`src/rtl/mem_stage_if.sv`:
```
// Data-memory request/acknowledge port between the memory stage and the memory.
interface mem_stage_if #(
  parameter int ADDR_WIDTH = 32
);
  logic                  mem_req;
  logic                  mem_we;
  logic [ADDR_WIDTH-1:0] mem_addr;
  logic [3:0]            mem_be;
  logic [31:0]           mem_wdata;
  logic                  mem_ack;
  logic [31:0]           mem_rdata;

  modport master (
    output mem_req, mem_we, mem_addr, mem_be, mem_wdata,
    input  mem_ack, mem_rdata
  );

  modport slave (
    input  mem_req, mem_we, mem_addr, mem_be, mem_wdata,
    output mem_ack, mem_rdata
  );
endinterface

```
`src/rtl/mem_stage.sv`:
```
// Memory-access pipeline stage: lane steering, load extraction, misalignment
// detection, request/ack handshake with timeout, and the MEM/WB register.
module mem_stage #(
  parameter int ADDR_WIDTH = 32,
  parameter int WAIT_LIMIT = 255
) (
  input  logic        clock,
  input  logic        reset_n,
  input  logic        in_valid,
  input  logic [31:0] in_result,
  input  logic [31:0] in_store_data,
  input  logic        in_load,
  input  logic        in_store,
  input  logic [1:0]  in_ls_size,
  input  logic        in_ls_unsigned,
  input  logic [4:0]  in_dest_reg,
  input  logic        in_dest_reg_valid,
  mem_stage_if.master mem,
  output logic [31:0] wb_result,
  output logic [4:0]  wb_dest_reg,
  output logic        wb_dest_reg_valid,
  output logic        addr_err,
  output logic        mem_timeout,
  output logic        stall
);

  localparam int CNT_W    = (WAIT_LIMIT < 2) ? 1 : $clog2(WAIT_LIMIT + 1);
  localparam int LIMIT_M1 = (WAIT_LIMIT == 0) ? 0 : WAIT_LIMIT - 1;

  typedef enum logic {IDLE, WAIT} state_t;

  state_t     state, next_state;
  logic [CNT_W-1:0] wait_cnt;

  logic        is_load, mem_op, aligned, access, misaligned;
  logic        req, timeout_now;
  logic [7:0]  ld_byte;
  logic [15:0] ld_half;
  logic [31:0] load_data;

  // A store wins when both load and store are flagged.
  assign is_load = in_load & ~in_store;
  assign mem_op  = in_valid & (in_load | in_store);

  always_comb begin
    unique case (in_ls_size)
      2'b00:   aligned = 1'b1;
      2'b01:   aligned = ~in_result[0];
      default: aligned = (in_result[1:0] == 2'b00);
    endcase
  end

  assign access     = mem_op & aligned;
  assign misaligned = mem_op & ~aligned;

  always_comb begin
    mem.mem_be    = 4'b1111;
    mem.mem_wdata = in_store_data;
    unique case (in_ls_size)
      2'b00: begin
        mem.mem_be    = 4'b0001 << in_result[1:0];
        mem.mem_wdata = {4{in_store_data[7:0]}};
      end
      2'b01: begin
        mem.mem_be    = in_result[1] ? 4'b1100 : 4'b0011;
        mem.mem_wdata = {2{in_store_data[15:0]}};
      end
      default: ;
    endcase
  end

  assign mem.mem_addr = {in_result[ADDR_WIDTH-1:2], 2'b00};

  assign ld_byte = 8'(mem.mem_rdata >> {in_result[1:0], 3'b000});
  assign ld_half = in_result[1] ? mem.mem_rdata[31:16] : mem.mem_rdata[15:0];

  always_comb begin
    unique case (in_ls_size)
      2'b00:   load_data = {{24{~in_ls_unsigned & ld_byte[7]}}, ld_byte};
      2'b01:   load_data = {{16{~in_ls_unsigned & ld_half[15]}}, ld_half};
      default: load_data = mem.mem_rdata;
    endcase
  end

  always_ff @(posedge clock or negedge reset_n) begin
    if (!reset_n) begin
      state    <= IDLE;
      wait_cnt <= '0;
    end else begin
      state    <= next_state;
      wait_cnt <= (state == WAIT && next_state == WAIT) ? wait_cnt + 1'b1 : '0;
    end
  end

  // On timeout the stall is released so the abandoned instruction retires as a bubble.
  always_comb begin
    next_state  = state;
    req         = 1'b0;
    stall       = 1'b0;
    timeout_now = 1'b0;
    unique case (state)
      IDLE: begin
        req = access;
        if (access && !mem.mem_ack) begin
          stall      = 1'b1;
          next_state = WAIT;
        end
      end
      WAIT: begin
        req = 1'b1;
        if (mem.mem_ack) begin
          next_state = IDLE;
        end else if (WAIT_LIMIT != 0 && wait_cnt == CNT_W'(LIMIT_M1)) begin
          timeout_now = 1'b1;
          next_state  = IDLE;
        end else begin
          stall = 1'b1;
        end
      end
      default: next_state = IDLE;
    endcase
    req   = req & reset_n;
    stall = stall & reset_n;
  end

  assign mem.mem_req = req;
  assign mem.mem_we  = req & in_store;

  always_ff @(posedge clock or negedge reset_n) begin
    if (!reset_n) begin
      wb_result         <= '0;
      wb_dest_reg       <= '0;
      wb_dest_reg_valid <= 1'b0;
      addr_err          <= 1'b0;
      mem_timeout       <= 1'b0;
    end else begin
      addr_err    <= misaligned & ~stall;
      mem_timeout <= timeout_now;
      if (stall) begin
        wb_dest_reg_valid <= 1'b0;
      end else begin
        wb_dest_reg       <= in_dest_reg;
        wb_result         <= is_load ? load_data : in_result;
        wb_dest_reg_valid <= in_valid & in_dest_reg_valid & ~in_store
                             & ~misaligned & ~timeout_now;
      end
    end
  end

endmodule

```
`src/flat_wrapper.sv`:
```
// flat-port wrapper written by rule: the top's interface ports become plain ports
module mem_stage_flat 
#(
  parameter int ADDR_WIDTH = 32,
  parameter int WAIT_LIMIT = 255
)
  (clock, reset_n, in_valid, in_result, in_store_data, in_load, in_store, in_ls_size, in_ls_unsigned, in_dest_reg, in_dest_reg_valid, wb_result, wb_dest_reg, wb_dest_reg_valid, addr_err, mem_timeout, stall, mem_mem_req, mem_mem_we, mem_mem_addr, mem_mem_be, mem_mem_wdata, mem_mem_ack, mem_mem_rdata);
  mem_stage_if #(.ADDR_WIDTH(ADDR_WIDTH)) mem_i ();
  input  logic clock;
  input  logic reset_n;
  input  logic in_valid;
  input  logic [31:0] in_result;
  input  logic [31:0] in_store_data;
  input  logic in_load;
  input  logic in_store;
  input  logic [1:0] in_ls_size;
  input  logic in_ls_unsigned;
  input  logic [4:0] in_dest_reg;
  input  logic in_dest_reg_valid;
  output logic [31:0] wb_result;
  output logic [4:0] wb_dest_reg;
  output logic wb_dest_reg_valid;
  output logic addr_err;
  output logic mem_timeout;
  output logic stall;
  output wire logic [$bits(mem_i.mem_req)-1:0] mem_mem_req;
  output wire logic [$bits(mem_i.mem_we)-1:0] mem_mem_we;
  output wire logic [$bits(mem_i.mem_addr)-1:0] mem_mem_addr;
  output wire logic [$bits(mem_i.mem_be)-1:0] mem_mem_be;
  output wire logic [$bits(mem_i.mem_wdata)-1:0] mem_mem_wdata;
  input wire logic [$bits(mem_i.mem_ack)-1:0] mem_mem_ack;
  input wire logic [$bits(mem_i.mem_rdata)-1:0] mem_mem_rdata;
  assign mem_mem_req = mem_i.mem_req;
  assign mem_mem_we = mem_i.mem_we;
  assign mem_mem_addr = mem_i.mem_addr;
  assign mem_mem_be = mem_i.mem_be;
  assign mem_mem_wdata = mem_i.mem_wdata;
  assign mem_i.mem_ack = mem_mem_ack;
  assign mem_i.mem_rdata = mem_mem_rdata;
  mem_stage #(.ADDR_WIDTH(ADDR_WIDTH), .WAIT_LIMIT(WAIT_LIMIT)) u_core (.clock(clock), .reset_n(reset_n), .in_valid(in_valid), .in_result(in_result), .in_store_data(in_store_data), .in_load(in_load), .in_store(in_store), .in_ls_size(in_ls_size), .in_ls_unsigned(in_ls_unsigned), .in_dest_reg(in_dest_reg), .in_dest_reg_valid(in_dest_reg_valid), .mem(mem_i), .wb_result(wb_result), .wb_dest_reg(wb_dest_reg), .wb_dest_reg_valid(wb_dest_reg_valid), .addr_err(addr_err), .mem_timeout(mem_timeout), .stall(stall));
endmodule
```
`config.mk`:
```
export PLATFORM = asap7
export DESIGN_NAME = mem_stage_flat
export DESIGN_NICKNAME = d
export VERILOG_FILES = /design/src/rtl/mem_stage_if.sv /design/src/rtl/mem_stage.sv /design/src/flat_wrapper.sv
export SDC_FILE = /design/constraint.sdc
export NUM_CORES = 1
export LEC_CHECK = 0
export BUFFER_PORTS_ARGS = -buffer_cell BUFx2_ASAP7_75t_R
export CAP_MARGIN = 10
export CORE_MARGIN = 1
export CORE_UTILIZATION = 50
export CORNER = WC
export DETAILED_ROUTE_END_ITERATION = 10
export PLACE_DENSITY = 0.84
export RECOVER_POWER = 25
export SLEW_MARGIN = 15
export SYNTH_ARGS = -nofsm -noshare
export SYNTH_HDL_FRONTEND = slang
export SYNTH_SLANG_ARGS = --single-unit
```
`constraint.sdc`:
```
# times in ps, capacitances in fF
create_clock -name clock -period 1089 [get_ports clock]
set_clock_uncertainty 10 [all_clocks]
set_input_delay 217.8 -clock clock [delete_from_list [all_inputs] [get_ports clock]]
set_output_delay 217.8 -clock clock [all_outputs]
set_load 1 [all_outputs]
```
==> flow_summary.json, run 1 <==
{
  "syn-cell-area_um2": 62.37,
  "grt_pass1_vias": 5563,
  "start_kind": "input pin",
  "postRouteWirelength_mm": 1.759,
  "grt_max_degree": 50,
  "synth_compound_area_share_pct": 37.14,
  "worst_hold_path_type": "flop to flop",
  "grt.overflow.total": 0,
  "clock_latency_ps": 85,
  "synth.distinct_cells": 34,
  "cts_root_buf": "BUFx4",
  "postCtsSetupBuffers": 0,
  "grt_pass1_wl_mm": 2.724,
  "timing_worst_setup_path_type": "input pin to output port",
  "synthToLayoutAreaGrowth_pct": 24.45,
  "cts_hold_buf": 0,
  "cts.sinks": 49,
  "hold_start": "u_core.wb_result[1]$_DFFE_PN0N_",
  "initial_core_util_pct": 50.65,
  "min_period_ps": 791.0,
  "ir_worst_vdd_mv": 0.9802,
  "drv_cap": 0,
  "wl_per_cell_um": 2.180,
  "clock_path_buffers": 2,
  "total_power_uw": 108.5,
  "holdPathEnd": "u_core.wb_result[1]$_DFFE_PN0N_",
  "htree_levels": 2,
  "reg2regPathDepth": 6,
  "rsz0062_at_grt": "no",
  "pin_count": 222,
  "slew_viol_final": 0,
  "synth_flop_cell": "DFFASRHQNx1",
  "num_rows": 41,
  "cts_tree": "done",
  "timing.critical_path.arrival_ps": 563,
  "drcViolationCount": 0,
  "synth_comb_area_leader": "compound AO/OA/AOI/OAI gates",
  "finish.net_count": 835,
  "synth_xor_area_share_pct": 0.5143,
  "dpl-instance-area_um2": 76.78,
  "numCtsBuffers": 5,
  "path_common_cell": "BUFx2",
  "place_congestion": 0.6266,
  "endpoint_kind": "output port",
  "ys_ff_latch": 49,
  "layout-drive-gt1-share_pct": 51.31,
  "postSynthCellCount": 526,
  "yosysWarnings": 1,
  "max_stage_delay_ps": 74,
  "async_reset_ff_share_pct": 100.0,
  "fin_area_um2": 77.62,
  "cts.repair.resized": 0,
  "synth-simple-area-share_pct": 18.47,
  "worst_pin_slew_ps": 242.1,
  "required_ps": 861,
  "die_area_um2": 173.4,
  "dr_total_vias": 5823,
  "critPathSlowestCell": "BUFx2",
  "rr_endpoint": "u_core.wb_result[15]$_DFFE_PN0N_",
  "clock.fmax_mhz": 1264,
  "antenna_left": 0,
  "setup_viol": 0,
  "first_iter_violations": 150,
  "power_density_mw_per_mm2": 1397,
  "via_per_inst": 7.216,
  "regToRegSetupSlack_ps": 466,
  "r2r_start": "u_core.wait_cnt[1]$_DFF_PN0_",
  "hold_violations": 0,
  "worstPathCellList": "BUFx2, OAI21x1, AOI221x1, NAND3x2, INVx5, BUFx2",
  "die_w_um": 13.17,
  "diodes": 0,
  "path_clk_slew_ps": 39,
  "crit_path_max_fanout": 40,
  "dp_hpwl_mm": 1.400,
  "synthAdderAreaFrac_pct": 0,
  "largest_register_ffs": 32,
  "port_buffers": 219,
  "totalNegativeSetupSlack_ps": 0,
  "outcome": "completed",
  "core_um2": 123.1,
  "die_h_um": 13.17,
  "hold_depth": 2,
  "drt_pre_antenna_iters": 7,
  "syn_avg_cell_area_um2": 0.1186,
  "seq_area_frac_synth_pct": 29.78,
  "leakagePower_nw": 796.7,
  "grt.total_usage_pct": 12.08,
  "slew_headroom_pct": 24.33,
  "fin_crit_sh_pct": 72.63
}
==> report_power, final <==
group / switching [mW] / leakage (nW) / total [mW] / internal (mW)
clock network: 0.0136 / 14.0 / 0.0232 / 0.00962
registers: 0.00130 / 113 / 0.0375 / 0.0361
logic: 0.0223 / 670 / 0.0477 / 0.0248
total: 0.0372 / 797 / 0.108 / 0.0705
==> layer usage <==
metal  wire length [µm]  GRT usage, %
M2                  500         23.94
M3                  810         23.75
M4                  312         5.928
M5                  136         6.029
M6                    0             0
M7                    0             0
==> cell usage after synthesis (3+ instances only) <==
library cell,count,area (µm²)
INVx1,49,2.143
AND2x2,93,8.136
OA21x2,5,0.5103
OR3x1,5,0.4374
DFFASRHQNx1,49,18.57
BUFx2,73,5.322
AO21x1,131,11.46
OR2x2,3,0.2624
AO32x1,3,0.3499
NAND2x1,8,0.6998
AOI21x1,3,0.3499
AND3x1,6,0.5249
OA211x2,19,2.216
AO221x1,25,3.645
AO222x2,5,0.8748
BUFx3,3,0.2624
AO31x2,7,1.633
NOR2x1,8,0.6998
BUFx6f,6,0.8748
AO22x1,9,1.181
==> stage by stage <==
stage | hold slack (ps) | utilization, % | worst slack, ps | std cells
2_1_floorplan | 88.59 | - | 395.8 | 575
3_5_place_dp | 96.68 | 62.35 | 259.8 | 799
3_3_place_gp | 94.39 | 62.35 | 270.0 | 799
6_report | 94.83 | 63.04 | 298.0 | 807
5_1_grt | 99.03 | 63.04 | 284.9 | 807
4_1_cts | 95.91 | 63.04 | 305.9 | 807
==> kinds of logic after synthesis <==
family,after synthesis
DFF,49
AOI/OAI and AO/OA,213
and+or+nand+nor,128
buffers and inverters,132
xor gates and xnor gates,2
other,2
==> worst max-delay path by stage <==
stage	from	to	slack, ps	cells past startpoint
finish	in_load	stall	298	6
global route	in_load	stall	285	6
CTS	in_load	stall	306	6
detailed placement	in_result[1]	u_core.wb_result[8]$_DFFE_PN0N_	260	6
global placement	in_result[1]	u_core.wb_result[13]$_DFFE_PN0N_	270	6
floorplan	in_ls_size[1]	mem_mem_wdata[23]	396	6
==> cell type report <==
type | instances | area, µm²
clock inverter | 2 | 0.1604
multi-input combinational | 343 | 35.01
tap | 82 | 2.391
clock buffer | 6 | 0.6853
tie | 51 | 2.231
fill | 688 | 45.52
inverter | 50 | 2.245
timing repair buffer | 224 | 16.33
sequential | 49 | 18.57
==> placed cells by master (no fill, tap or decap) <==
master,Yosys,routed
OR5x1,1,1
AO221x1,25,25
BUFx8,0,1
AO22x1,9,9
OA31x2,1,1
AOI22x1,1,1
OA22x2,1,1
AND3x1,6,6
AOI21x1,3,3
AND2x2,93,93
OR3x1,5,5
BUFx2,73,224
INVx5,1,1
DFFASRHQNx1,49,49
OA211x2,19,19
TIEHIx1,1,49
AO21x1,131,131
OA21x2,5,5
INVx1,49,49
INVx3,0,1
OAI21x1,2,2
XOR2x2,2,2
AO222x2,5,5
OR2x2,3,3
AO31x2,7,7
NAND2x1,8,8
AND4x1,1,1
AOI221x1,1,1
NAND3x2,1,1
BUFx4,0,5
INVx4,0,1
OR5x2,1,1
AO32x1,3,3
NOR2x1,8,8
TIELOx1,1,2
OR2x4,1,1
==> critical path: cells and delay by family <==
kind / cells / cell delay, ps
buf+inv: 3 / 175
compound gates: 2 / 105
simple gates: 1 / 57
Note: power is estimated with default switching activity, not from simulation.
==> inputs of run 2 (changes only) <==
--- a/config.mk
+++ b/config.mk
@@ -5,13 +5,14 @@
 export SDC_FILE = /design/constraint.sdc
 export NUM_CORES = 1
 export LEC_CHECK = 0
+export ABC_AREA = 1
 export BUFFER_PORTS_ARGS = -buffer_cell BUFx2_ASAP7_75t_R
 export CAP_MARGIN = 10
 export CORE_MARGIN = 1
 export CORE_UTILIZATION = 50
 export CORNER = WC
 export DETAILED_ROUTE_END_ITERATION = 10
-export PLACE_DENSITY = 0.84
+export PLACE_DENSITY = 0.82
 export RECOVER_POWER = 25
 export SLEW_MARGIN = 15
 export SYNTH_ARGS = -nofsm -noshare
==> constraint.sdc (replaced) <==
# times in ps, capacitances in fF
create_clock -name clock -period 800 [get_ports clock]
set_clock_uncertainty 10 [all_clocks]
set_input_delay 160 -clock clock [delete_from_list [all_inputs] [get_ports clock]]
set_output_delay 160 -clock clock [all_outputs]
set_load 1 [all_outputs]
==> run 2 against run 1 <==
Effect of this change:
- register-to-register slack got worse by 220 ps
- global-route usage shrank 0.20 points
- power is 46% higher
- sequential share of layout area shrank 2.3 points
- critical path type unchanged
==> flow_summary.json, run 2 <==
{
  "hold_violations": 0,
  "required_ps": 630,
  "diodes": 0,
  "grt.total_usage_pct": 11.87,
  "total_power_uw": 157.9,
  "r2r_start": "u_core.state$_DFF_PN0_",
  "path_common_cell": "BUFx2",
  "max_stage_delay_ps": 133,
  "clkPwrFrac_pct": 22.9,
  "clock_path_buffers": 2,
  "fin_crit_sh_pct": 87.51,
  "start_kind": "input pin",
  "critPathSlowestCell": "BUFx2",
  "rsz0062_at_grt": "no",
  "clock_latency_ps": 86,
  "leakagePower_nw": 808.1,
  "power_density_mw_per_mm2": 1842,
  "cts.repair.resized": 0,
  "totalNegativeSetupSlack_ps": 0,
  "ys_ff_latch": 49,
  "p_int_uw": 95.80,
  "largest_register_ffs": 32,
  "core_um2": 135.4,
  "yosys.area.top_type": "DFFASRHQNx1",
  "reg2regPathDepth": 7,
  "clock.fmax_mhz": 1428,
  "antenna_left": 0,
  "ir_worst_vdd_mv": 0.7118,
  "setup_viol": 0,
  "layout_common_cells": "BUFx2, OAI21x1, INVx1",
  "endpoint_kind": "output port",
  "dpl-instance-area_um2": 84.58,
  "drcViolationCount": 0,
  "postCtsSetupBuffers": 0,
  "p_sw_share_pct": 38.81,
  "slew_viol_final": 0,
  "regToRegSetupSlack_ps": 242,
  "layout-drive-gt1-share_pct": 38.74,
  "syn_avg_cell_area_um2": 0.1185,
  "path_clk_slew_ps": 44,
  "cts.sinks": 49,
  "finish.net_count": 905,
  "numCtsBuffers": 5,
  "postSynthCellCount": 581,
  "synth.top_cell.area_share_pct": 26.97,
  "place_congestion": 0.6174,
  "worstPathCellList": "BUFx2, BUFx2, NOR2x1, AO21x1, INVx1, BUFx2",
  "syn-cell-area_um2": 68.86,
  "num_rows": 43,
  "cts_tree": "done",
  "rr_endpoint": "u_core.wb_result[8]$_DFFE_PN0N_",
  "async_reset_ff_share_pct": 100.0,
  "initial_core_util_pct": 50.85,
  "cts_root_buf": "BUFx4",
  "port_buffers": 219,
  "grt_pass1_vias": 5802,
  "place_ws_ps": 109.6,
  "pin_count": 222,
  "grt_max_degree": 39,
  "outcome": "completed",
  "comb_power_share_pct": 45.0,
  "dr_total_vias": 5998,
  "timing_worst_setup_path_type": "input pin to output port",
  "drt_pre_antenna_iters": 4,
  "worst_hold_path_type": "input pin to asynchronous set/reset pin",
  "via_per_inst": 6.808,
  "first_iter_violations": 105,
  "seqPwrFrac_pct": 32.1,
  "grt.overflow.total": 0,
  "drv_cap": 0,
  "grt_pass1_wl_mm": 2.903,
  "synthToLayoutAreaGrowth_pct": 24.48,
  "fin_ws_ps": 99.95,
  "mostFrequentLayoutCell": "BUFx2",
  "timing.critical_path.arrival_ps": 530,
  "min_period_ps": 700.1,
  "fin_area_um2": 85.72,
  "synth.most_common_cell": "OAI21x1",
  "synth.distinct_cells": 29,
  "slew_headroom_pct": 28.12,
  "yosysWarnings": 1,
  "worst_pin_slew_ps": 230.0,
  "crit_path_max_fanout": 38,
  "p_switching_uw": 61.27,
  "synth_common_cells": "OAI21x1, INVx1, BUFx2, AO21x1",
  "die_w_um": 13.74,
  "htree_levels": 2,
  "postRouteWirelength_mm": 1.864,
  "die_h_um": 13.74,
  "seq_area_frac_synth_pct": 26.97,
  "synth_flop_cell": "DFFASRHQNx1",
  "synth_area_leaders": "DFFASRHQNx1, OAI21x1, NAND3x1, AO21x1, BUFx2",
  "die_area_um2": 188.7,
  "wl_per_cell_um": 2.116,
  "cts_hold_buf": 0,
  "dp_hpwl_mm": 1.534
}
[run 2: worst max path at each step]
stage                       start       endpoint  slack [ps]  cells past startpoint
global route        in_ls_size[1]  mem_mem_be[0]          90                      6
detailed placement  in_ls_size[1]  mem_mem_be[0]         110                      6
floorplan                 in_load     mem_mem_we         191                      6
finish              in_ls_size[1]  mem_mem_be[0]         100                      6
global placement    in_ls_size[1]  mem_mem_be[0]         117                      6
CTS                 in_ls_size[1]  mem_mem_be[0]         108                      6
[run 2: kinds of logic after synthesis]
family	synth area share, %
and+or+nand+nor	27.55
AOI/OAI and AO/OA	30.87
buffers and inverters	14.02
xor gates and xnor gates	0.4658
DFF	26.97
other	0.1270
[run 2: final cells by class]
class / count / area, µm²
sequential: 49 / 18.57
clock buffer: 7 / 0.8894
clock inverter: 1 / 0.1021
tie: 51 / 2.231
inverter: 78 / 3.528
fill: 702 / 49.70
multi-input combinational: 373 / 40.55
tap: 86 / 2.508
timing repair buffer: 236 / 17.34
[run 2: layer usage]
| layer | wire [µm] | track usage, % | up-vias |
|---|---|---|---|
| M1 | - | - | 2223 |
| M4 | 277 | 5.578 | 119 |
| M2 | 602 | 24.65 | 3158 |
| M3 | 881 | 23.57 | 498 |
| M5 | 103 | 4.432 | 0 |
| M6 | 0 | 0 | 0 |
| M7 | 0 | 0 | - |
[run 2: power groups by stage]
stage	clock network (mW)	registers, mW	logic [mW]
6_report	0.0361	0.0508	0.0710
5_1_grt	0.0377	0.0510	0.0743
4_1_cts	0.0360	0.0508	0.0708
3_5_place_dp	0	0.0521	0.0705
3_3_place_gp	0	0.0521	0.0695
2_1_floorplan	0	0.0519	0.0480
[run 2: critical path, delay by kind of cell]
family                 cells  cell delay, ps
AOI/OAI and AO/OA          1              60
buffers and inverters      4             238
and+or+nand+nor            1              65
[run 2: per-stage QoR]
stage | util, % | cells | hold WS (ps)
floorplan | - | 630 | 93.16
global placement | 62.26 | 869 | 91.99
detailed placement | 62.46 | 871 | 92.64
CTS | 63.19 | 879 | 69.91
global route | 63.30 | 881 | 68.69
finish | 63.30 | 881 | 69.77
==> inputs of run 3 (changes only) <==
--- a/config.mk
+++ b/config.mk
@@ -13,7 +13,6 @@
 export CORNER = WC
 export DETAILED_ROUTE_END_ITERATION = 10
 export PLACE_DENSITY = 0.82
-export RECOVER_POWER = 25
 export SLEW_MARGIN = 15
 export SYNTH_ARGS = -nofsm -noshare
 export SYNTH_HDL_FRONTEND = slang
==> run 3 against run 2 <==
Effect of this change:
- utilization up 0.15 points
- critical endpoint unchanged
- global-route usage unchanged
- register-to-register slack about the same
- sequential share of layout area down 0.051 points
- power up 0.21%
- combinational power about the same
- largest cell class unchanged
- worst setup slack better by 1.1 ps
==> flow_summary.json, run 3 (synthesis gave the netlist of run 2 again) <==
{
  "rr_endpoint": "u_core.wb_result[10]$_DFFE_PN0N_",
  "worst_hold_slack_ps": 69.33,
  "min_period_ps": 698.9,
  "diodes": 0,
  "setup_viol": 0,
  "rsz0062_at_grt": "no",
  "antenna_left": 0,
  "cts_hold_buf": 0,
  "first_iter_violations": 118,
  "cts.repair.resized": 0,
  "largest_register_ffs": 32,
  "die_w_um": 13.74,
  "fin_crit_sh_pct": 87.36,
  "ir_worst_vdd_mv": 0.7108,
  "synthToLayoutAreaGrowth_pct": 24.77,
  "total_power_uw": 158.2,
  "grt_pass1_vias": 5802,
  "core_um2": 135.4,
  "layout-drive-gt1-share_pct": 38.74,
  "dr_wl_m3_um": 880,
  "dpl-instance-area_um2": 84.58,
  "grt_pass1_wl_mm": 2.903,
  "grt_max_degree": 39,
  "regToRegSetupSlack_ps": 241,
  "wl_per_cell_um": 2.114,
  "hold_violations": 0,
  "path_clk_slew_ps": 44,
  "grt.total_usage_pct": 11.87,
  "layout_common_cells": "BUFx2, OAI21x1, INVx1",
  "m4_length_um": 279,
  "drcViolationCount": 0,
  "cts_root_buf": "BUFx4",
  "fin_area_um2": 85.92,
  "wl_m2_um": 598,
  "reg2regPathDepth": 7,
  "top_layer_used": "M5",
  "endpoint_kind": "output port",
  "dp.cells": 871,
  "slew_viol_final": 0,
  "cts.sinks": 49,
  "drt_pre_antenna_iters": 4,
  "dp_hpwl_mm": 1.534,
  "die_area_um2": 188.7,
  "required_ps": 630,
  "timing_worst_setup_path_type": "input pin to output port",
  "finish.net_count": 905,
  "numCtsBuffers": 5,
  "worst_pin_slew_ps": 227.6,
  "leakagePower_nw": 813.3,
  "drv_cap": 0,
  "clock_path_buffers": 2,
  "htree_levels": 2,
  "grt.overflow.total": 0,
  "cts_tree": "done",
  "clock_latency_ps": 85,
  "slew_headroom_pct": 28.89,
  "postRouteWirelength_mm": 1.862,
  "dr_total_vias": 6002,
  "port_buffers": 219,
  "worst_hold_path_type": "input pin to asynchronous set/reset pin",
  "die_h_um": 13.74,
  "place_congestion": 0.6174,
  "crit_path_max_fanout": 38,
  "pin_count": 222,
  "mostFrequentLayoutCell": "BUFx2",
  "clock.fmax_mhz": 1431,
  "outcome": "completed",
  "via_per_inst": 6.813,
  "fin_cells": 881,
  "totalNegativeSetupSlack_ps": 0,
  "start_kind": "input pin",
  "postCtsSetupBuffers": 0,
  "num_rows": 43,
  "initial_core_util_pct": 50.85,
  "power_density_mw_per_mm2": 1841,
  "timing.critical_path.arrival_ps": 529,
  "r2r_start": "u_core.state$_DFF_PN0_"
}
-- run 3: critical path: stages --
cell    delay [ps]
BUFx2           55
BUFx2          133
NOR2x1          65
AO21x1          60
INVx1           20
BUFx2           31
-- run 3: how the worst max path moves through the flow --
stage,from,endpoint,slack (ps),depth (start not counted)
5_1_grt,in_ls_size[1],mem_mem_be[0],90,6
3_3_place_gp,in_ls_size[1],mem_mem_be[0],117,6
4_1_cts,in_ls_size[1],mem_mem_be[0],108,6
6_report,in_ls_size[1],mem_mem_be[0],101,6
3_5_place_dp,in_ls_size[1],mem_mem_be[0],110,6
2_1_floorplan,in_load,mem_mem_we,191,6
-- run 3: through the flow --
stage	util, %	setup slack, ps
finish	63.45	101.1
global route	63.45	89.88
CTS	63.19	108.0
detailed placement	62.46	109.6
global placement	62.26	117.2
floorplan	-	191.2
-- run 3: power breakdown --
part           leakage [nW]  total, mW  internal [mW]  switching, mW
clock network          17.6     0.0362         0.0169         0.0192
logic                   682     0.0713         0.0301         0.0405
registers               114     0.0507         0.0490        0.00161
-- run 3: final cells by class --
class | instances | area (µm²)
clock buffer | 7 | 0.8894
tie | 51 | 2.231
inverter | 78 | 3.528
multi-input combinational | 373 | 40.55
timing repair buffer | 236 | 17.54
fill | 698 | 49.50
clock inverter | 1 | 0.1021
tap | 86 | 2.508
sequential | 49 | 18.57
-- run 3: routing by layer --
layer  up-vias  global-route usage [%]
M1        2223                       -
M2        3139                   24.65
M3         523                   23.57
M4         117                   5.578
M5           0                   4.432
M6           0                       0
M7           -                       0
